**config.mk**
```make
export PLATFORM = ihp-sg13g2
export DESIGN_NAME = mem_tile_fetcher_flat
export DESIGN_NICKNAME = d
export VERILOG_FILES = /design/src/rtl/systolic_mem_pkg.sv /design/src/rtl/mem_tile_fetcher_if.sv /design/src/rtl/byte_stream_fifo.sv /design/src/rtl/mem_tile_fetcher.sv /design/src/flat_wrapper.sv
export SDC_FILE = /design/constraint.sdc
export NUM_CORES = 1
export LEC_CHECK = 0
export BUFFER_PORTS_ARGS = -buffer_cell sg13g2_buf_2
export CAP_MARGIN = 20
export CORE_MARGIN = 20
export CORE_UTILIZATION = 40
export CTS_BUF_LIST = sg13g2_buf_4 sg13g2_buf_8
export DETAILED_ROUTE_END_ITERATION = 10
export GPL_TIMING_DRIVEN = 0
export MAX_ROUTING_LAYER = Metal4
export PLACE_DENSITY_LB_ADDON = 0.3
export SYNTH_ARGS = -nofsm -noshare
export SYNTH_HDL_FRONTEND = slang
export SYNTH_SLANG_ARGS = --single-unit
```
**constraint.sdc**
```tcl
create_clock -name clk -period 5.52 [get_ports clk]
set_input_delay 0.276 -clock clk [delete_from_list [all_inputs] [get_ports clk]]
set_output_delay 0.276 -clock clk [all_outputs]
set_load 0.05 [all_outputs]
```
**src/rtl/systolic_mem_pkg.sv**
```systemverilog
// -----------------------------------------------------------------------------
// systolic_mem_pkg
// Shared types for the memory tile fetcher and its output byte FIFO.
//   addr_t        : default-width memory byte address
//   dim_t         : default-width tile dimension / counter
//   fetch_state_t : fetcher FSM states (IDLE, FETCH, DRAIN, DONE)
//   fifo_entry_t  : one buffered tile byte with its row/tile end markers
// -----------------------------------------------------------------------------
package systolic_mem_pkg;

    localparam int ADDRESS_WIDTH_DEF = 32;
    localparam int DIM_WIDTH_DEF     = 8;

    typedef logic [ADDRESS_WIDTH_DEF-1:0] addr_t;
    typedef logic [DIM_WIDTH_DEF-1:0]     dim_t;

    typedef enum logic [1:0] {
        IDLE  = 2'd0,
        FETCH = 2'd1,
        DRAIN = 2'd2,
        DONE  = 2'd3
    } fetch_state_t;

    typedef struct packed {
        logic [7:0] data;
        logic       row_last;
        logic       last;
    } fifo_entry_t;

endpackage

```
**src/rtl/mem_tile_fetcher_if.sv**
```systemverilog
// -----------------------------------------------------------------------------
// mem_tile_fetcher_if
// Bundles the two buses of the tile fetcher:
//   memory port : mem_address, mem_re, mem_we, mem_be, mem_write_data (to
//                 memory), mem_read_data (combinational, from memory)
//   tile stream : out_data, out_valid, out_row_last, out_last (to feeder),
//                 out_ready (from feeder)
// Modports: master = fetcher side, slave = memory + feeder side.
//
// Stream handshake: a byte transfers on a rising clk edge where
// out_valid && out_ready. Once out_valid is high it stays high, and out_data,
// out_row_last and out_last stay unchanged, until that transfer happens.
// out_valid never depends on out_ready.
// -----------------------------------------------------------------------------
interface mem_tile_fetcher_if #(
    parameter int DATA_WIDTH    = 32,
    parameter int ADDRESS_WIDTH = 32
);
    logic [ADDRESS_WIDTH-1:0] mem_address;
    logic                     mem_re;
    logic                     mem_we;
    logic                     mem_be;
    logic [DATA_WIDTH-1:0]    mem_write_data;
    logic [DATA_WIDTH-1:0]    mem_read_data;

    logic [7:0]               out_data;
    logic                     out_valid;
    logic                     out_ready;
    logic                     out_row_last;
    logic                     out_last;

    modport master (
        output mem_address, mem_re, mem_we, mem_be, mem_write_data,
        input  mem_read_data,
        output out_data, out_valid, out_row_last, out_last,
        input  out_ready
    );

    modport slave (
        input  mem_address, mem_re, mem_we, mem_be, mem_write_data,
        output mem_read_data,
        input  out_data, out_valid, out_row_last, out_last,
        output out_ready
    );
endinterface

```
**src/rtl/byte_stream_fifo.sv**
```systemverilog
// -----------------------------------------------------------------------------
// byte_stream_fifo
// Synchronous FIFO of fifo_entry_t, DEPTH entries (power of two, >= 2).
// Ports:
//   clk, reset_n : clock, asynchronous active-low reset (empties the FIFO)
//   push, din    : write din at posedge (caller never pushes when full)
//   pop          : drop the head entry at posedge (ignored when empty)
//   head         : current head entry (valid when !empty)
//   full, empty  : occupancy flags
// Push and pop in the same cycle leave the occupancy unchanged.
// -----------------------------------------------------------------------------
module byte_stream_fifo
    import systolic_mem_pkg::*;
#(
    parameter int DEPTH = 4
) (
    input  logic        clk,
    input  logic        reset_n,
    input  logic        push,
    input  fifo_entry_t din,
    input  logic        pop,
    output fifo_entry_t head,
    output logic        full,
    output logic        empty
);
    localparam int PW = $clog2(DEPTH);

    fifo_entry_t   store [DEPTH];
    logic [PW-1:0] wr_ptr;
    logic [PW-1:0] rd_ptr;
    logic [PW:0]   count;

    logic do_push;
    logic do_pop;

    assign full    = (count == (PW+1)'(DEPTH));
    assign empty   = (count == '0);
    assign do_push = push && !full;
    assign do_pop  = pop && !empty;
    assign head    = store[rd_ptr];

    // Storage needs no reset: nothing reads it while empty.
    always_ff @(posedge clk) begin
        if (do_push) begin
            store[wr_ptr] <= din;
        end
    end

    always_ff @(posedge clk or negedge reset_n) begin
        if (!reset_n) begin
            wr_ptr <= '0;
            rd_ptr <= '0;
            count  <= '0;
        end else begin
            if (do_push) begin
                wr_ptr <= wr_ptr + PW'(1);
            end
            if (do_pop) begin
                rd_ptr <= rd_ptr + PW'(1);
            end
            case ({do_push, do_pop})
                2'b10:   count <= count + (PW+1)'(1);
                2'b01:   count <= count - (PW+1)'(1);
                default: count <= count;
            endcase
        end
    end
endmodule

```
**src/rtl/mem_tile_fetcher.sv**
```systemverilog
// -----------------------------------------------------------------------------
// mem_tile_fetcher
// Reads a rows x cols byte tile (row pitch = stride bytes) from a byte-read
// memory port and streams it row-major to the systolic array feeder.
// A small FIFO decouples memory reads from consumer stalls.
// Ports:
//   clk, reset_n          : clock, asynchronous active-low reset
//   start                 : launch a fetch (sampled only in IDLE)
//   base_addr, rows, cols,
//   stride                : tile geometry, latched at start
//   busy                  : high from the cycle after start until done
//   done                  : one-cycle pulse once the tile is fully delivered
//   state_dbg             : current FSM state
//   bus (master)          : memory port + tile output stream
//   perf_reads/perf_stalls: only with FETCH_PERF_EN defined; count of read
//                           cycles and of FETCH cycles blocked by a full FIFO
// Optional build macro: FETCH_PERF_EN.
// -----------------------------------------------------------------------------
module mem_tile_fetcher
    import systolic_mem_pkg::*;
#(
    parameter int DATA_WIDTH    = 32,
    parameter int ADDRESS_WIDTH = ADDRESS_WIDTH_DEF,
    parameter int DIM_WIDTH     = DIM_WIDTH_DEF,
    parameter int FIFO_DEPTH    = 4
) (
    input  logic                     clk,
    input  logic                     reset_n,
    input  logic                     start,
    input  logic [ADDRESS_WIDTH-1:0] base_addr,
    input  logic [DIM_WIDTH-1:0]     rows,
    input  logic [DIM_WIDTH-1:0]     cols,
    input  logic [ADDRESS_WIDTH-1:0] stride,
    output logic                     busy,
    output logic                     done,
    output fetch_state_t             state_dbg,
    mem_tile_fetcher_if.master       bus
`ifdef FETCH_PERF_EN
    ,
    output logic [31:0]              perf_reads,
    output logic [31:0]              perf_stalls
`endif
);
    fetch_state_t             state;
    logic [ADDRESS_WIDTH-1:0] row_base;
    logic [ADDRESS_WIDTH-1:0] stride_q;
    logic [DIM_WIDTH-1:0]     rows_q;
    logic [DIM_WIDTH-1:0]     cols_q;
    logic [DIM_WIDTH-1:0]     row;
    logic [DIM_WIDTH-1:0]     col;

    logic        fifo_full;
    logic        fifo_empty;
    fifo_entry_t fifo_head;
    fifo_entry_t push_entry;

    logic issue;
    logic col_end;
    logic row_end;
    logic pop;

    // Only the low byte of the read bus carries data.
    logic [DATA_WIDTH-1:0] unused_read_bits;
    assign unused_read_bits = bus.mem_read_data;

    // A read is issued every FETCH cycle that the FIFO has room for the byte.
    assign issue   = (state == FETCH) && !fifo_full;
    assign col_end = (col == cols_q - DIM_WIDTH'(1));
    assign row_end = (row == rows_q - DIM_WIDTH'(1));
    assign pop     = !fifo_empty && bus.out_ready;

    assign push_entry.data     = bus.mem_read_data[7:0];
    assign push_entry.row_last = col_end;
    assign push_entry.last     = col_end && row_end;

    assign bus.mem_re         = issue;
    assign bus.mem_address    = issue ? (row_base + ADDRESS_WIDTH'(col)) : '0;
    assign bus.mem_we         = 1'b0;
    assign bus.mem_be         = 1'b1;
    assign bus.mem_write_data = '0;

    // Output fields are forced to 0 while nothing is buffered so the stream
    // reads as idle after reset.
    assign bus.out_valid    = !fifo_empty;
    assign bus.out_data     = fifo_empty ? 8'h00 : fifo_head.data;
    assign bus.out_row_last = !fifo_empty && fifo_head.row_last;
    assign bus.out_last     = !fifo_empty && fifo_head.last;

    assign state_dbg = state;

    byte_stream_fifo #(
        .DEPTH (FIFO_DEPTH)
    ) u_fifo (
        .clk     (clk),
        .reset_n (reset_n),
        .push    (issue),
        .din     (push_entry),
        .pop     (pop),
        .head    (fifo_head),
        .full    (fifo_full),
        .empty   (fifo_empty)
    );

    always_ff @(posedge clk or negedge reset_n) begin
        if (!reset_n) begin
            state    <= IDLE;
            busy     <= 1'b0;
            done     <= 1'b0;
            row_base <= '0;
            stride_q <= '0;
            rows_q   <= '0;
            cols_q   <= '0;
            row      <= '0;
            col      <= '0;
        end else begin
            done <= 1'b0;
            case (state)
                IDLE: begin
                    if (start) begin
                        row_base <= base_addr;
                        stride_q <= stride;
                        rows_q   <= rows;
                        cols_q   <= cols;
                        row      <= '0;
                        col      <= '0;
                        busy     <= 1'b1;
                        // An empty tile skips straight to completion.
                        if ((rows == '0) || (cols == '0)) begin
                            state <= DONE;
                        end else begin
                            state <= FETCH;
                        end
                    end
                end
                FETCH: begin
                    if (issue) begin
                        if (col_end) begin
                            // Row advance by accumulating the pitch.
                            col      <= '0;
                            row      <= row + DIM_WIDTH'(1);
                            row_base <= row_base + stride_q;
                            if (row_end) begin
                                state <= DRAIN;
                            end
                        end else begin
                            col <= col + DIM_WIDTH'(1);
                        end
                    end
                end
                DRAIN: begin
                    // The last-tagged entry is the final one in the FIFO, so
                    // its handshake also leaves the FIFO empty.
                    if (pop && fifo_head.last) begin
                        state <= DONE;
                    end
                end
                DONE: begin
                    done  <= 1'b1;
                    busy  <= 1'b0;
                    state <= IDLE;
                end
                default: begin
                    state <= IDLE;
                end
            endcase
        end
    end

`ifdef FETCH_PERF_EN
    always_ff @(posedge clk or negedge reset_n) begin
        if (!reset_n) begin
            perf_reads  <= '0;
            perf_stalls <= '0;
        end else if ((state == IDLE) && start) begin
            perf_reads  <= '0;
            perf_stalls <= '0;
        end else begin
            if (issue && (perf_reads != '1)) begin
                perf_reads <= perf_reads + 32'd1;
            end
            if ((state == FETCH) && fifo_full && (perf_stalls != '1)) begin
                perf_stalls <= perf_stalls + 32'd1;
            end
        end
    end
`endif
endmodule

```
**src/flat_wrapper.sv**
```systemverilog
// flat-port wrapper written by rule: the top's interface ports become plain ports
module mem_tile_fetcher_flat import systolic_mem_pkg::*;
#(
    parameter int DATA_WIDTH    = 32,
    parameter int ADDRESS_WIDTH = ADDRESS_WIDTH_DEF,
    parameter int DIM_WIDTH     = DIM_WIDTH_DEF,
    parameter int FIFO_DEPTH    = 4
)
  (clk, reset_n, start, base_addr, rows, cols, stride, busy, done, state_dbg, bus_mem_address, bus_mem_re, bus_mem_we, bus_mem_be, bus_mem_write_data, bus_mem_read_data, bus_out_data, bus_out_valid, bus_out_row_last, bus_out_last, bus_out_ready);
  mem_tile_fetcher_if #(.DATA_WIDTH(DATA_WIDTH), .ADDRESS_WIDTH(ADDRESS_WIDTH)) bus_i ();
  input  logic clk;
  input  logic reset_n;
  input  logic start;
  input  logic [ADDRESS_WIDTH-1:0] base_addr;
  input  logic [DIM_WIDTH-1:0] rows;
  input  logic [DIM_WIDTH-1:0] cols;
  input  logic [ADDRESS_WIDTH-1:0] stride;
  output logic busy;
  output logic done;
  output fetch_state_t state_dbg;
  output wire logic [$bits(bus_i.mem_address)-1:0] bus_mem_address;
  output wire logic [$bits(bus_i.mem_re)-1:0] bus_mem_re;
  output wire logic [$bits(bus_i.mem_we)-1:0] bus_mem_we;
  output wire logic [$bits(bus_i.mem_be)-1:0] bus_mem_be;
  output wire logic [$bits(bus_i.mem_write_data)-1:0] bus_mem_write_data;
  input wire logic [$bits(bus_i.mem_read_data)-1:0] bus_mem_read_data;
  output wire logic [$bits(bus_i.out_data)-1:0] bus_out_data;
  output wire logic [$bits(bus_i.out_valid)-1:0] bus_out_valid;
  output wire logic [$bits(bus_i.out_row_last)-1:0] bus_out_row_last;
  output wire logic [$bits(bus_i.out_last)-1:0] bus_out_last;
  input wire logic [$bits(bus_i.out_ready)-1:0] bus_out_ready;
  assign bus_mem_address = bus_i.mem_address;
  assign bus_mem_re = bus_i.mem_re;
  assign bus_mem_we = bus_i.mem_we;
  assign bus_mem_be = bus_i.mem_be;
  assign bus_mem_write_data = bus_i.mem_write_data;
  assign bus_i.mem_read_data = bus_mem_read_data;
  assign bus_out_data = bus_i.out_data;
  assign bus_out_valid = bus_i.out_valid;
  assign bus_out_row_last = bus_i.out_row_last;
  assign bus_out_last = bus_i.out_last;
  assign bus_i.out_ready = bus_out_ready;
  mem_tile_fetcher #(.DATA_WIDTH(DATA_WIDTH), .ADDRESS_WIDTH(ADDRESS_WIDTH), .DIM_WIDTH(DIM_WIDTH), .FIFO_DEPTH(FIFO_DEPTH)) u_core (.clk(clk), .reset_n(reset_n), .start(start), .base_addr(base_addr), .rows(rows), .cols(cols), .stride(stride), .busy(busy), .done(done), .state_dbg(state_dbg), .bus(bus_i));
endmodule
```
==> out/qor.json, run 1 <==
{
  "crit_type": {"value": "reg2out"},
  "layout_worst_path_cycle_share": {"value": 58.6, "unit": "%"},
  "start_kind": {"value": "flip-flop"},
  "synthMostInstantiatedCell": {"value": "dfrbpq_1"},
  "place.port_buffers": {"value": 139},
  "detailedPlace.worstSlack": {"value": 2.56, "unit": "ns"},
  "1st_iter_drt_viols": {"value": 486},
  "setup_viol": {"value": 0},
  "detail_route.wirelength": {"value": 45400, "unit": "um"},
  "synthesis.area": {"value": 0.0182, "unit": "sq mm"},
  "cp-end-kind": {"value": "output port"},
  "share_seq_of_total_power": {"value": 32.1, "unit": "%"},
  "drtPass1Iterations": {"value": 5},
  "setup_ws": {"value": 2.28, "unit": "ns"},
  "clock_power_share": {"value": 14.7, "unit": "%"},
  "p_per_area": {"value": 321, "unit": "mW/mm^2"},
  "std_cell_rows": {"value": 55},
  "dp.final_hpwl": {"value": 36300, "unit": "um"},
  "area_delta_synth_final": {"value": 19.6, "unit": "%"},
  "vdd_ir_max": {"value": 0.00707, "unit": "V"},
  "timing.hold.ws": {"value": 0.134, "unit": "ns"},
  "detail_route.vias_per_cell": {"value": 5.96},
  "starting_density_of_the_core": {"value": 41.1, "unit": "%"},
  "critical_path.max_fanout": {"value": 8},
  "drt-wirelength-per-cell": {"value": 29.2, "unit": "um"},
  "required": {"value": 5.24, "unit": "ns"},
  "drv_fanout": {"value": 1},
  "critical_path.slowest_cell": {"value": "o21ai_1"},
  "detail_route.drc_violations": {"value": 0},
  "cts_sinks": {"value": 147},
  "p_sw": {"value": 2.78, "unit": "mW"},
  "most_used_flip_flop_cell_after_synthesis": {"value": "dfrbpq_1"},
  "transition_time_at_the_pin_with_the_least_slew_margin": {"value": 0.380, "unit": "ns"},
  "power.switching_fraction": {"value": 39.8, "unit": "%"},
  "nWellTaps": {"value": 0},
  "number_of_global_route_vias_before_repair": {"value": 9573},
  "internal_power": {"value": 4.21, "unit": "mW"},
  "die_width": {"value": 253, "unit": "um"},
  "status": {"value": "finished with violations"},
  "synth_top_cell_area_share": {"value": 39.6, "unit": "%"},
  "comb_power_share": {"value": 53.2, "unit": "%"},
  "final_hold_viol_count": {"value": 0},
  "synth.top_cells.by_count": {"value": "dfrbpq_1 (147), o21ai_1 (129), nor2_1 (111)"},
  "synth_seq_cells": {"value": 147},
  "max_slew_margin": {"value": 84.8, "unit": "%"},
  "largest_cells_by_area_after_synthesis": {"value": "dfrbpq_1 (40%), mux2_1 (7.4%), o21ai_1 (6.4%), xnor2_1 (4.9%), nor2_1 (4.4%)"},
  "cts_setup_buffers": {"value": 0},
  "worst_hold_path_class": {"value": "in2reg"},
  "worst_ep_arrival_time": {"value": 2.96, "unit": "ns"},
  "post_cts_hold_buffer_count": {"value": 0},
  "grt_util_all_layers": {"value": 12.8, "unit": "%"},
  "tns": {"value": 0, "unit": "ns"},
  "die_h": {"value": 253, "unit": "um"},
  "antenna_violating_nets_post_route": {"value": 0},
  "grt_antenna_before_repair": {"value": 0},
  "worst_clock_skew": {"value": 0.00633, "unit": "ns"},
  "yosysWarningCount": {"value": 1},
  "fill_cells": {"value": 2630},
  "die_area": {"value": 0.0641, "unit": "sq mm"},
  "yosys.cell_types.count": {"value": 39},
  "final_net_count": {"value": 1661},
  "syn-mean-instance-area": {"value": 15.1, "unit": "sq um"},
  "global_route.overflow_total": {"value": 0},
  "cts_resized": {"value": 0},
  "yosysSeqAreaShare": {"value": 39.6, "unit": "%"},
  "period_minus_slack": {"value": 3.24, "unit": "ns"},
  "clock_root_buffer": {"value": "buf_8"},
  "report.final.slew_viol_count": {"value": 0},
  "clockBufferDepth": {"value": 3},
  "worstSkewPairLatency": {"value": 0.31, "unit": "ns"},
  "maximum_number_of_pins_on_one_net_before_global_route_repair": {"value": 17},
  "post_route_cells_drive_above_1_share": {"value": 15.6, "unit": "%"},
  "cp_num_buf_inv": {"value": 5},
  "gp_congestion": {"value": 0.692},
  "grt_setup_unrepaired": {"value": "false"},
  "timing.critical_path.cells": {"value": "buf_4, buf_1, a21o_1, a221oi_1, o21ai_1, a221oi_1, or3_1, nand3_1, o21ai_1, buf_2, buf_1, nor4_1, xnor2_1, nor2_1, buf_2"},
  "cts_tree": {"value": "built"},
  "synth.largest_area_cell": {"value": "dfrbpq_1"},
  "maxCapViolations": {"value": 0},
  "antennaDiodeCount": {"value": 0},
  "tritoncts.num_buffers": {"value": 49},
  "grt_first_pass_wirelength": {"value": 68100, "unit": "um"},
  "netlist_instances": {"value": 1207},
  "power_leakage": {"value": 1520, "unit": "nW"},
  "clkSlewWorstSetupHoldPaths": {"value": 0.03, "unit": "ns"},
  "critPathTopFamily": {"value": "compound AO/OA/AOI/OAI gates"},
  "timing.critical_path.slowest_cell_delay": {"value": 0.33, "unit": "ns"},
  "max_clock_freq": {"value": 309, "unit": "MHz"},
  "detailroute.via_count": {"value": 9271},
  "failing_checks": {"value": "fanout limit"},
  "core_region_area": {"value": 0.0442, "unit": "sq mm"},
  "floorplan.io_pins": {"value": 198},
  "h-tree-depth": {"value": 5}
}
[per-layer routing]
layer   vias up  wire length [um]  global-route usage (%)
Metal5        -                 0                       -
Metal1     4843                 -                       -
Metal3      205             21000                    15.4
Metal4        0              1510                  0.0675
Metal2     4223             23000                    22.1
[cells in the final DEF, fill, tap and decap left out, types with 2 or more instances in the layout]
cell	instances
dfrbpq_1	147
or2_1	17
nor4_1	11
a21o_1	20
nor3_1	25
a221oi_1	22
nor3_2	2
or3_1	8
buf_1	182
mux4_1	10
nand3b_1	4
tiehi	41
xor2_1	31
or4_1	8
a21oi_1	41
buf_8	51
and4_1	3
a22oi_1	38
nand3_1	58
tielo	33
and3_1	15
nand4_1	15
nor2_1	111
and2_1	19
buf_4	21
buf_2	163
xnor2_1	62
nor2b_1	25
o21ai_1	129
nand2_1	81
inv_1	70
nand2b_1	13
mux2_1	74
[cells by family after synthesis]
group / synth area share [%]
DFF: 39.6
AOI/OAI and AO/OA: 14.1
xor gates and xnor gates: 7.42
muxes: 9.48
buffers and inverters: 9.07
and+or+nand+nor: 20.3
other: 0.0798
[state kept, by name (all words and copies together), names as in the netlist]
name	count
u_core.u_fifo.wr_ptr	2
u_core.busy	1
u_core.u_fifo.rd_ptr	2
u_core.stride_q	32
u_core.row_base	32
u_core.row	8
u_core.u_fifo.count	3
u_core.cols_q	8
u_core.done	1
u_core.u_fifo.store	40
u_core.rows_q	8
u_core.col	8
u_core.state_dbg	2
[area by class of cell]
class | instances | area [sq um] | area share [%]
Multi-Input combinational cell | 848 | 9320 | 42.9
Clock inverter | 13 | 70.8 | 0.325
Buffer | 153 | 1340 | 6.16
Tie cell | 74 | 537 | 2.47
Timing Repair Buffer | 215 | 1810 | 8.33
Inverter | 57 | 310 | 1.43
Sequential cell | 147 | 7200 | 33.1
Clock buffer | 49 | 1160 | 5.31
[power groups by stage]
stage	clock [mW]	combinational, mW	sequential (mW)
after floorplan	0	2.78	2.21
after global placement	0	3.53	2.25
after detailed placement	0	3.69	2.25
after CTS	1.03	3.71	2.24
after global routing	1.08	4.05	2.28
final	1.03	3.72	2.24
[path summary, 6_finish.rpt]
check | startpoint | to | slack [ns] | cells after the start
setup / recovery | u_core.row_base[0] | bus_mem_address[16] | 2.28 | 15
hold / removal | stride[24] | u_core.stride_q[24] | 0.13 | 3
setup reg to reg | u_core.cols_q[0] | u_core.row_base[27] | 2.97 | 17
max in group asynchronous | reset_n | u_core.col[5] | 4.55 | 4
min in group asynchronous | reset_n | u_core.stride_q[13] | 0.45 | 2
hold reg to reg | u_core.u_fifo.store[0][1] | u_core.u_fifo.store[0][1] | 0.28 | 2
[through the flow]
| step | instances | power, mW | cell area [sq um] | utilization, % |
|---|---|---|---|---|
| floorplan | 1279 | 4.99 | 18700 | - |
| global placement | 1418 | 5.77 | 20000 | 45.2 |
| detailed placement | 1494 | 5.94 | 20500 | 46.4 |
| CTS | 1556 | 6.98 | 21800 | 49.2 |
| global route | 1556 | 7.41 | 21800 | 49.2 |
| finish | 1556 | 6.99 | 21800 | 49.2 |
[tightest hold or removal path, stage by stage]
cell and delay (ns):
buf_2 0.06, nand2_1 0.03, o21ai_1 0.04
Note: power is estimated with default switching activity, not from simulation.
==> inputs of run 2 (changes only) <==
==> constraint.sdc (replaced) <==
create_clock -name clk -period 3.3 [get_ports clk]
set_input_delay 0.165 -clock clk [delete_from_list [all_inputs] [get_ports clk]]
set_output_delay 0.165 -clock clk [all_outputs]
set_load 0.05 [all_outputs]
==> out/qor.json, run 2 (synthesis results as in run 1) <==
{
  "start_kind": {"value": "flip-flop", "change": "unchanged"},
  "drt-wirelength-per-cell": {"value": 29.1, "unit": "um", "change": "was 29.2 um"},
  "die_width": {"value": 253, "unit": "um", "change": "unchanged"},
  "failing_checks": {"value": "fanout limit", "change": "unchanged"},
  "final_net_count": {"value": 1666, "change": "was 1661"},
  "core_region_area": {"value": 0.0442, "unit": "sq mm", "change": "unchanged"},
  "critPathTopFamily": {"value": "compound AO/OA/AOI/OAI gates", "change": "unchanged"},
  "final_hold_viol_count": {"value": 0, "change": "unchanged"},
  "std_cell_rows": {"value": 55, "change": "unchanged"},
  "cts_sinks": {"value": 147, "change": "unchanged"},
  "drv_fanout": {"value": 1, "change": "unchanged"},
  "number_of_global_route_vias_before_repair": {"value": 9577, "change": "was 9573"},
  "antenna_violating_nets_post_route": {"value": 0, "change": "unchanged"},
  "layout_top_registers": {"value": "u_core.u_fifo.store (40), u_core.row_base (32), u_core.stride_q (32)", "change": "unchanged"},
  "metal4_wirelength": {"value": 1530, "unit": "um", "change": "was 1510 um"},
  "detail_route.drc_violations": {"value": 0, "change": "unchanged"},
  "critical_path.slowest_cell": {"value": "nor3_2", "change": "was o21ai_1"},
  "maximum_number_of_pins_on_one_net_before_global_route_repair": {"value": 17, "change": "unchanged"},
  "die_h": {"value": 253, "unit": "um", "change": "unchanged"},
  "max_clock_freq": {"value": 336, "unit": "MHz"},
  "grt_first_pass_wirelength": {"value": 68100, "unit": "um", "change": "about the same"},
  "layout_common_cells": {"value": "buf_1 (183), buf_2 (163), dfrbpq_1 (147)", "change": "was buf_1 (182), buf_2 (163), dfrbpq_1 (147)"},
  "grt_setup_unrepaired": {"value": "false", "change": "unchanged"},
  "worst_clock_skew": {"value": 0.00631, "unit": "ns", "change": "was 0.00633 ns"},
  "required": {"value": 3.13, "unit": "ns", "change": "was 5.24 ns"},
  "layout_commonest_cell": {"value": "buf_1", "change": "unchanged"},
  "clkSlewWorstSetupHoldPaths": {"value": 0.03, "unit": "ns", "change": "about the same"},
  "regMostFlops": {"value": "u_core.u_fifo.store", "change": "unchanged"},
  "timing.critical_path.slowest_cell_delay": {"value": 0.25, "unit": "ns", "change": "was 0.33 ns"},
  "drtPass1Iterations": {"value": 5, "change": "unchanged"},
  "tritoncts.num_buffers": {"value": 49, "change": "unchanged"},
  "timing.hold.ws": {"value": 0.0157, "unit": "ns", "change": "was 0.134 ns"},
  "area_delta_synth_final": {"value": 20.0, "unit": "%", "change": "was 19.6%"},
  "h-tree-depth": {"value": 5, "change": "unchanged"},
  "report.final.slew_viol_count": {"value": 0, "change": "unchanged"},
  "clock_root_buffer": {"value": "buf_8", "change": "unchanged"},
  "transition_time_at_the_pin_with_the_least_slew_margin": {"value": 0.381, "unit": "ns", "change": "was 0.380 ns"},
  "period_minus_slack": {"value": 2.97, "unit": "ns"},
  "max_slew_margin": {"value": 84.8, "unit": "%", "change": "about the same"},
  "die_area": {"value": 0.0641, "unit": "sq mm", "change": "unchanged"},
  "tns": {"value": 0, "unit": "ns", "change": "unchanged"},
  "dp.final_hpwl": {"value": 36300, "unit": "um", "change": "unchanged"},
  "cp_num_buf_inv": {"value": 4, "change": "was 5"},
  "metal3RoutedLength": {"value": 20900, "unit": "um", "change": "was 21000 um"},
  "global_route.overflow_total": {"value": 0, "change": "unchanged"},
  "detail_route.vias_per_cell": {"value": 5.97, "change": "was 5.96"},
  "worstSkewPairLatency": {"value": 0.31, "unit": "ns", "change": "about the same"},
  "setup_ws": {"value": 0.328, "unit": "ns", "change": "was 2.28 ns"},
  "starting_density_of_the_core": {"value": 41.1, "unit": "%", "change": "unchanged"},
  "critical_path.max_fanout": {"value": 8, "change": "unchanged"},
  "clockBufferDepth": {"value": 3, "change": "unchanged"},
  "worst_hold_path_class": {"value": "in2reg", "change": "unchanged"},
  "place_inst": {"value": 1494, "change": "unchanged"},
  "cts_tree": {"value": "built", "change": "unchanged"},
  "vdd_ir_max": {"value": 0.0118, "unit": "V", "change": "was 0.00707 V"},
  "antennaDiodeCount": {"value": 0, "change": "unchanged"},
  "largest_reg_flops": {"value": 40, "change": "unchanged"},
  "grt_util_all_layers": {"value": 12.8, "unit": "%", "change": "about the same"},
  "detailroute.via_count": {"value": 9312, "change": "was 9271"},
  "p_per_area": {"value": 536, "unit": "mW/mm^2", "change": "was 321 mW/mm^2"},
  "maxCapViolations": {"value": 0, "change": "unchanged"},
  "floorplan.io_pins": {"value": 198, "change": "unchanged"},
  "final-instance-count-excl-fill": {"value": 1561, "change": "was 1556"},
  "drt-metal2-wl": {"value": 23000, "unit": "um", "change": "about the same"},
  "1st_iter_drt_viols": {"value": 499, "change": "was 486"},
  "worst_ep_arrival_time": {"value": 2.81, "unit": "ns", "change": "was 2.96 ns"},
  "layout_worst_path_cycle_share": {"value": 90.1, "unit": "%"},
  "fin_total_pwr": {"value": 11.7, "unit": "mW", "change": "was 6.99 mW"},
  "cp-end-kind": {"value": "output port", "change": "unchanged"},
  "gp_congestion": {"value": 0.692, "change": "unchanged"},
  "detail_route.wirelength": {"value": 45500, "unit": "um", "change": "was 45400 um"},
  "place.port_buffers": {"value": 139, "change": "unchanged"},
  "grt_antenna_before_repair": {"value": 0, "change": "unchanged"},
  "power_leakage": {"value": 1510, "unit": "nW", "change": "was 1520 nW"},
  "setup_viol": {"value": 0, "change": "unchanged"},
  "nWellTaps": {"value": 0, "change": "unchanged"},
  "timing.critical_path.cells": {"value": "buf_4, buf_1, a21o_1, a221oi_1, o21ai_1, a21o_1, a221oi_1, nor3_2, o21ai_1, buf_1, nor3_2, and3_1, nand4_1, a21oi_1, buf_2", "change": "was buf_4, buf_1, a21o_1, a221oi_1, o21ai_1, a221oi_1, or3_1, nand3_1, o21ai_1, buf_2, buf_1, nor4_1, xnor2_1, nor2_1, buf_2"},
  "status": {"value": "finished with violations", "change": "unchanged"},
  "crit_type": {"value": "reg2out", "change": "unchanged"},
  "post_route_cells_drive_above_1_share": {"value": 15.6, "unit": "%", "change": "about the same"},
  "detailedPlace.worstSlack": {"value": 0.450, "unit": "ns", "change": "was 2.56 ns"}
}
-- run 2: cell count changes in the layout (fill, tap and decap cells not counted), sizes merged --
cell	delta
buf	+1
dlygate4sd3	+4
-- run 2: area by class of cell --
class / instances / area, sq um
plain buffers: 153 / 1340
clock buffers: 49 / 1160
clock inverters: 13 / 70.8
fillers: 2626 / 22400
inverters: 57 / 310
multi-input cells: 848 / 9320
flip-flops and latches: 147 / 7200
tie cells: 74 / 537
repair buffers: 220 / 1890
-- run 2: worst register-to-register path: stages (launching register included) --
cell and delay [ns]:
dfrbpq_1 0.16, buf_2 0.10, nor4_1 0.31, nor2b_1 0.19
nor2b_1 0.14, mux2_1 0.11, nand4_1 0.10, buf_2 0.15
nand2_1 0.07, and2_1 0.10, buf_2 0.09, buf_4 0.10
buf_1 0.17, buf_4 0.16, buf_1 0.26, o21ai_1 0.09
nand2_1 0.06, o21ai_1 0.06
-- run 2: path summary, 6_finish.rpt --
path                                            from                         to  slack, ns  cells after the start
hold reg to reg            u_core.u_fifo.store[0][1]  u_core.u_fifo.store[0][1]       0.28                      2
setup / recovery                  u_core.row_base[0]        bus_mem_address[30]       0.33                     15
hold / removal                            stride[29]        u_core.stride_q[29]       0.02                      3
min in group asynchronous                    reset_n        u_core.stride_q[13]       0.34                      2
setup reg to reg                    u_core.cols_q[0]        u_core.row_base[27]       0.75                     17
max in group asynchronous                    reset_n              u_core.col[5]       2.44                      4
-- run 2: stage by stage --
step,utilization (%),area (sq um)
5_1_grt,49.4,21800
3_5_place_dp,46.4,20500
6_report,49.4,21800
3_3_place_gp,45.2,20000
4_1_cts,49.2,21800
2_1_floorplan,-,18700
-- run 2: metal layers --
metal | GRT usage, % | up-vias | part of all wire [%]
Metal1 | - | 4854 | -
Metal2 | 22.1 | 4247 | 51
Metal3 | 15.4 | 211 | 46
Metal4 | 0.0675 | 0 | 3.4
Metal5 | - | - | 0
-- run 2: repair_timing --
action                                  4_1_cts  5_1_grt
gates resized for setup                       0        0
endpoints found under the hold margin         1        3
setup buffers                                 0        1
hold buffers                                  1        3
endpoints found under the setup margin        0        3
-- run 2: power by group --
part	internal (mW)	switching, mW	total [mW]
registers	3.47	0.275	3.75
clock network	1.10	0.623	1.72
logic	2.47	3.76	6.22
total	7.04	4.65	11.7
==> inputs of run 3 (changes only) <==
--- a/config.mk
+++ b/config.mk
@@ -5,12 +5,11 @@
 export SDC_FILE = /design/constraint.sdc
 export NUM_CORES = 1
 export LEC_CHECK = 0
-export BUFFER_PORTS_ARGS = -buffer_cell sg13g2_buf_2
-export CAP_MARGIN = 20
 export CORE_MARGIN = 20
 export CORE_UTILIZATION = 40
 export CTS_BUF_LIST = sg13g2_buf_4 sg13g2_buf_8
 export DETAILED_ROUTE_END_ITERATION = 10
+export DONT_BUFFER_PORTS = 1
 export GPL_TIMING_DRIVEN = 0
 export MAX_ROUTING_LAYER = Metal4
 export PLACE_DENSITY_LB_ADDON = 0.3
==> out/qor.json, run 3 (synthesis results as in run 1) <==
{
  "maximum_number_of_pins_on_one_net_before_global_route_repair": {"value": 108, "change": "was 17"},
  "cts_sinks": {"value": 147, "change": "unchanged"},
  "global_route.overflow_total": {"value": 0, "change": "unchanged"},
  "1st_iter_drt_viols": {"value": 521, "change": "was 499"},
  "h-tree-depth": {"value": 5, "change": "unchanged"},
  "core_region_area": {"value": 0.0442, "unit": "sq mm", "change": "unchanged"},
  "drt-metal2-wl": {"value": 22400, "unit": "um", "change": "was 23000 um"},
  "timing.rr.start": {"value": "u_core.cols_q[1]", "change": "was u_core.cols_q[0]"},
  "detail_route.drc_violations": {"value": 0, "change": "unchanged"},
  "area_delta_synth_final": {"value": 17.4, "unit": "%", "change": "was 20.0%"},
  "worstSkewPairLatency": {"value": 0.31, "unit": "ns", "change": "about the same"},
  "worst_clock_skew": {"value": 0.0101, "unit": "ns", "change": "was 0.00631 ns"},
  "worst_hold_path_class": {"value": "in2async", "change": "was in2reg"},
  "antenna_violating_nets_post_route": {"value": 0, "change": "unchanged"},
  "report.final.slew_viol_count": {"value": 0, "change": "unchanged"},
  "worst_ep_arrival_time": {"value": 2.93, "unit": "ns", "change": "was 2.81 ns"},
  "number_of_global_route_vias_before_repair": {"value": 9282, "change": "was 9577"},
  "metal3RoutedLength": {"value": 21400, "unit": "um", "change": "was 20900 um"},
  "final_hold_viol_count": {"value": 28, "change": "was 0"},
  "die_h": {"value": 253, "unit": "um", "change": "unchanged"},
  "critical_path.max_fanout": {"value": 8, "change": "unchanged"},
  "clock_root_buffer": {"value": "buf_8", "change": "unchanged"},
  "drv_fanout": {"value": 1, "change": "unchanged"},
  "timing.critical_path.slowest_cell_delay": {"value": 0.43, "unit": "ns", "change": "was 0.25 ns"},
  "status": {"value": "finished with violations", "change": "unchanged"},
  "largest_reg_flops": {"value": 40, "change": "unchanged"},
  "clkSlewWorstSetupHoldPaths": {"value": 0.03, "unit": "ns", "change": "about the same"},
  "timing.critical_path.cells": {"value": "buf_4, buf_1, nand3_1, nor2_1, nand3_1, nor2_1, nand3_1, inv_1, and4_1, a22oi_1, nor4_1, xnor2_1, nor2_1", "change": "was buf_4, buf_1, a21o_1, a221oi_1, o21ai_1, a21o_1, a221oi_1, nor3_2, o21ai_1, buf_1, nor3_2, and3_1, nand4_1, a21oi_1, buf_2"},
  "dp.final_hpwl": {"value": 34500, "unit": "um", "change": "was 36300 um"},
  "cts_tree": {"value": "built", "change": "unchanged"},
  "post_route_cells_drive_above_1_share": {"value": 7.46, "unit": "%", "change": "was 15.6%"},
  "start_kind": {"value": "flip-flop", "change": "unchanged"},
  "tritoncts.num_buffers": {"value": 49, "change": "unchanged"},
  "antennaDiodeCount": {"value": 0, "change": "unchanged"},
  "vdd_ir_max": {"value": 0.00917, "unit": "V", "change": "was 0.0118 V"},
  "grt_first_pass_wirelength": {"value": 67200, "unit": "um", "change": "was 68100 um"},
  "final_net_count": {"value": 1566, "change": "was 1666"},
  "metal4_wirelength": {"value": 973, "unit": "um", "change": "was 1530 um"},
  "transition_time_at_the_pin_with_the_least_slew_margin": {"value": 0.562, "unit": "ns", "change": "was 0.381 ns"},
  "cp-end-kind": {"value": "output port", "change": "unchanged"},
  "std_cell_rows": {"value": 55, "change": "unchanged"},
  "grt_util_all_layers": {"value": 12.7, "unit": "%", "change": "was 12.8%"},
  "gp_congestion": {"value": 0.690, "change": "was 0.692"},
  "drt-wirelength-per-cell": {"value": 30.6, "unit": "um", "change": "was 29.1 um"},
  "die_area": {"value": 0.0641, "unit": "sq mm", "change": "unchanged"},
  "maxCapViolations": {"value": 0, "change": "unchanged"},
  "p_per_area": {"value": 534, "unit": "mW/mm^2", "change": "was 536 mW/mm^2"},
  "timing.hold.ws": {"value": -0.0224, "unit": "ns", "change": "was 0.0157 ns"},
  "detail_route.vias_per_cell": {"value": 6.15, "change": "was 5.97"},
  "regMostFlops": {"value": "u_core.u_fifo.store", "change": "unchanged"},
  "power_leakage": {"value": 1540, "unit": "nW", "change": "was 1510 nW"},
  "fin_total_pwr": {"value": 11.4, "unit": "mW", "change": "was 11.7 mW"},
  "period_minus_slack": {"value": 3.09, "unit": "ns", "change": "was 2.97 ns"},
  "starting_density_of_the_core": {"value": 41.1, "unit": "%", "change": "unchanged"},
  "crit_path_start": {"value": "u_core.row_base[11]", "change": "was u_core.row_base[0]"},
  "grt_antenna_before_repair": {"value": 0, "change": "unchanged"},
  "layout_worst_path_cycle_share": {"value": 93.8, "unit": "%", "change": "was 90.1%"},
  "place.port_buffers": {"value": 0, "change": "was 139"},
  "setup_viol": {"value": 0, "change": "unchanged"},
  "layout_top_registers": {"value": "u_core.u_fifo.store (40), u_core.row_base (32), u_core.stride_q (32)", "change": "unchanged"},
  "max_clock_freq": {"value": 323, "unit": "MHz", "change": "was 336 MHz"},
  "detail_route.wirelength": {"value": 44800, "unit": "um", "change": "was 45500 um"},
  "crit_type": {"value": "reg2out", "change": "unchanged"},
  "tns": {"value": 0, "unit": "ns", "change": "unchanged"},
  "layout_commonest_cell": {"value": "buf_1", "change": "unchanged"},
  "floorplan.io_pins": {"value": 198, "change": "unchanged"},
  "clockBufferDepth": {"value": 3, "change": "unchanged"},
  "drtPass1Iterations": {"value": 5, "change": "unchanged"},
  "critPathTopFamily": {"value": "simple AND/OR/NAND/NOR gates", "change": "was compound AO/OA/AOI/OAI gates"},
  "critical_path.slowest_cell": {"value": "nor2_1", "change": "was nor3_2"},
  "cp_num_buf_inv": {"value": 3, "change": "was 4"},
  "required": {"value": 3.13, "unit": "ns", "change": "about the same"},
  "detailroute.via_count": {"value": 8989, "change": "was 9312"},
  "nWellTaps": {"value": 0, "change": "unchanged"},
  "die_width": {"value": 253, "unit": "um", "change": "unchanged"},
  "layout_common_cells": {"value": "buf_1 (167), dfrbpq_1 (147), o21ai_1 (129)", "change": "was buf_1 (183), buf_2 (163), dfrbpq_1 (147)"},
  "max_slew_margin": {"value": 77.6, "unit": "%", "change": "was 84.8%"},
  "failing_checks": {"value": "hold timing, fanout limit", "change": "was fanout limit"}
}
## run 3: metal layers
layer | vias up | part of all wire, % | GRT usage, %
Metal5 | - | 0 | -
Metal4 | 0 | 2.2 | 0.108
Metal3 | 168 | 48 | 15.7
Metal2 | 4168 | 50 | 21.4
Metal1 | 4653 | - | -
## run 3: final timing paths
kind | endpoint | slack [ns] | depth (start not counted)
worst min register to register | u_core.u_fifo.store[3][0] | 0.29 | 2
min in group clk | u_core.row_base[16] | 0.03 | 2
worst max register to register | u_core.row_base[28] | 0.76 | 17
worst max-delay path | bus_mem_address[31] | 0.21 | 13
max in group asynchronous | u_core.u_fifo.rd_ptr[1] | 3.21 | 0
worst min-delay path | u_core.row_base[6] | -0.02 | 0
## run 3: stage by stage
step                      utilization, %  std cells  setup slack (ns)  cell area, sq um  hold slack [ns]
after floorplan                        -       1279              1.26             18700            0.261
after global placement              42.3       1279             0.703             18700            0.265
after detailed placement            43.3       1338             0.384             19100            0.265
after CTS                           48.2       1457            0.0357             21300          0.00541
after global routing                48.3       1461         -0.000906             21400          0.00130
final                               48.3       1461             0.206             21400          -0.0224
## run 3: cell type report
type / instances / area (sq um)
inverter: 57 / 310
clock buffer: 49 / 1160
buffer: 153 / 1340
clock inverter: 13 / 70.8
multi-input combinational: 848 / 9340
fill: 2632 / 22800
timing repair buffer: 120 / 1410
sequential: 147 / 7200
tie: 74 / 537
## run 3: power breakdown
group | switching [mW] | total [mW] | internal, mW
logic | 3.70 | 5.94 | 2.24
clock network | 0.614 | 1.71 | 1.10
registers | 0.288 | 3.76 | 3.47
total | 4.60 | 11.4 | 6.81
## run 3: what timing repair did
action	in CTS	in global routing
resized for setup	0	5
endpoints found under the hold margin	81	2
setup endpoints to repair	0	8
hold buffers	57	2
setup buffers	0	2
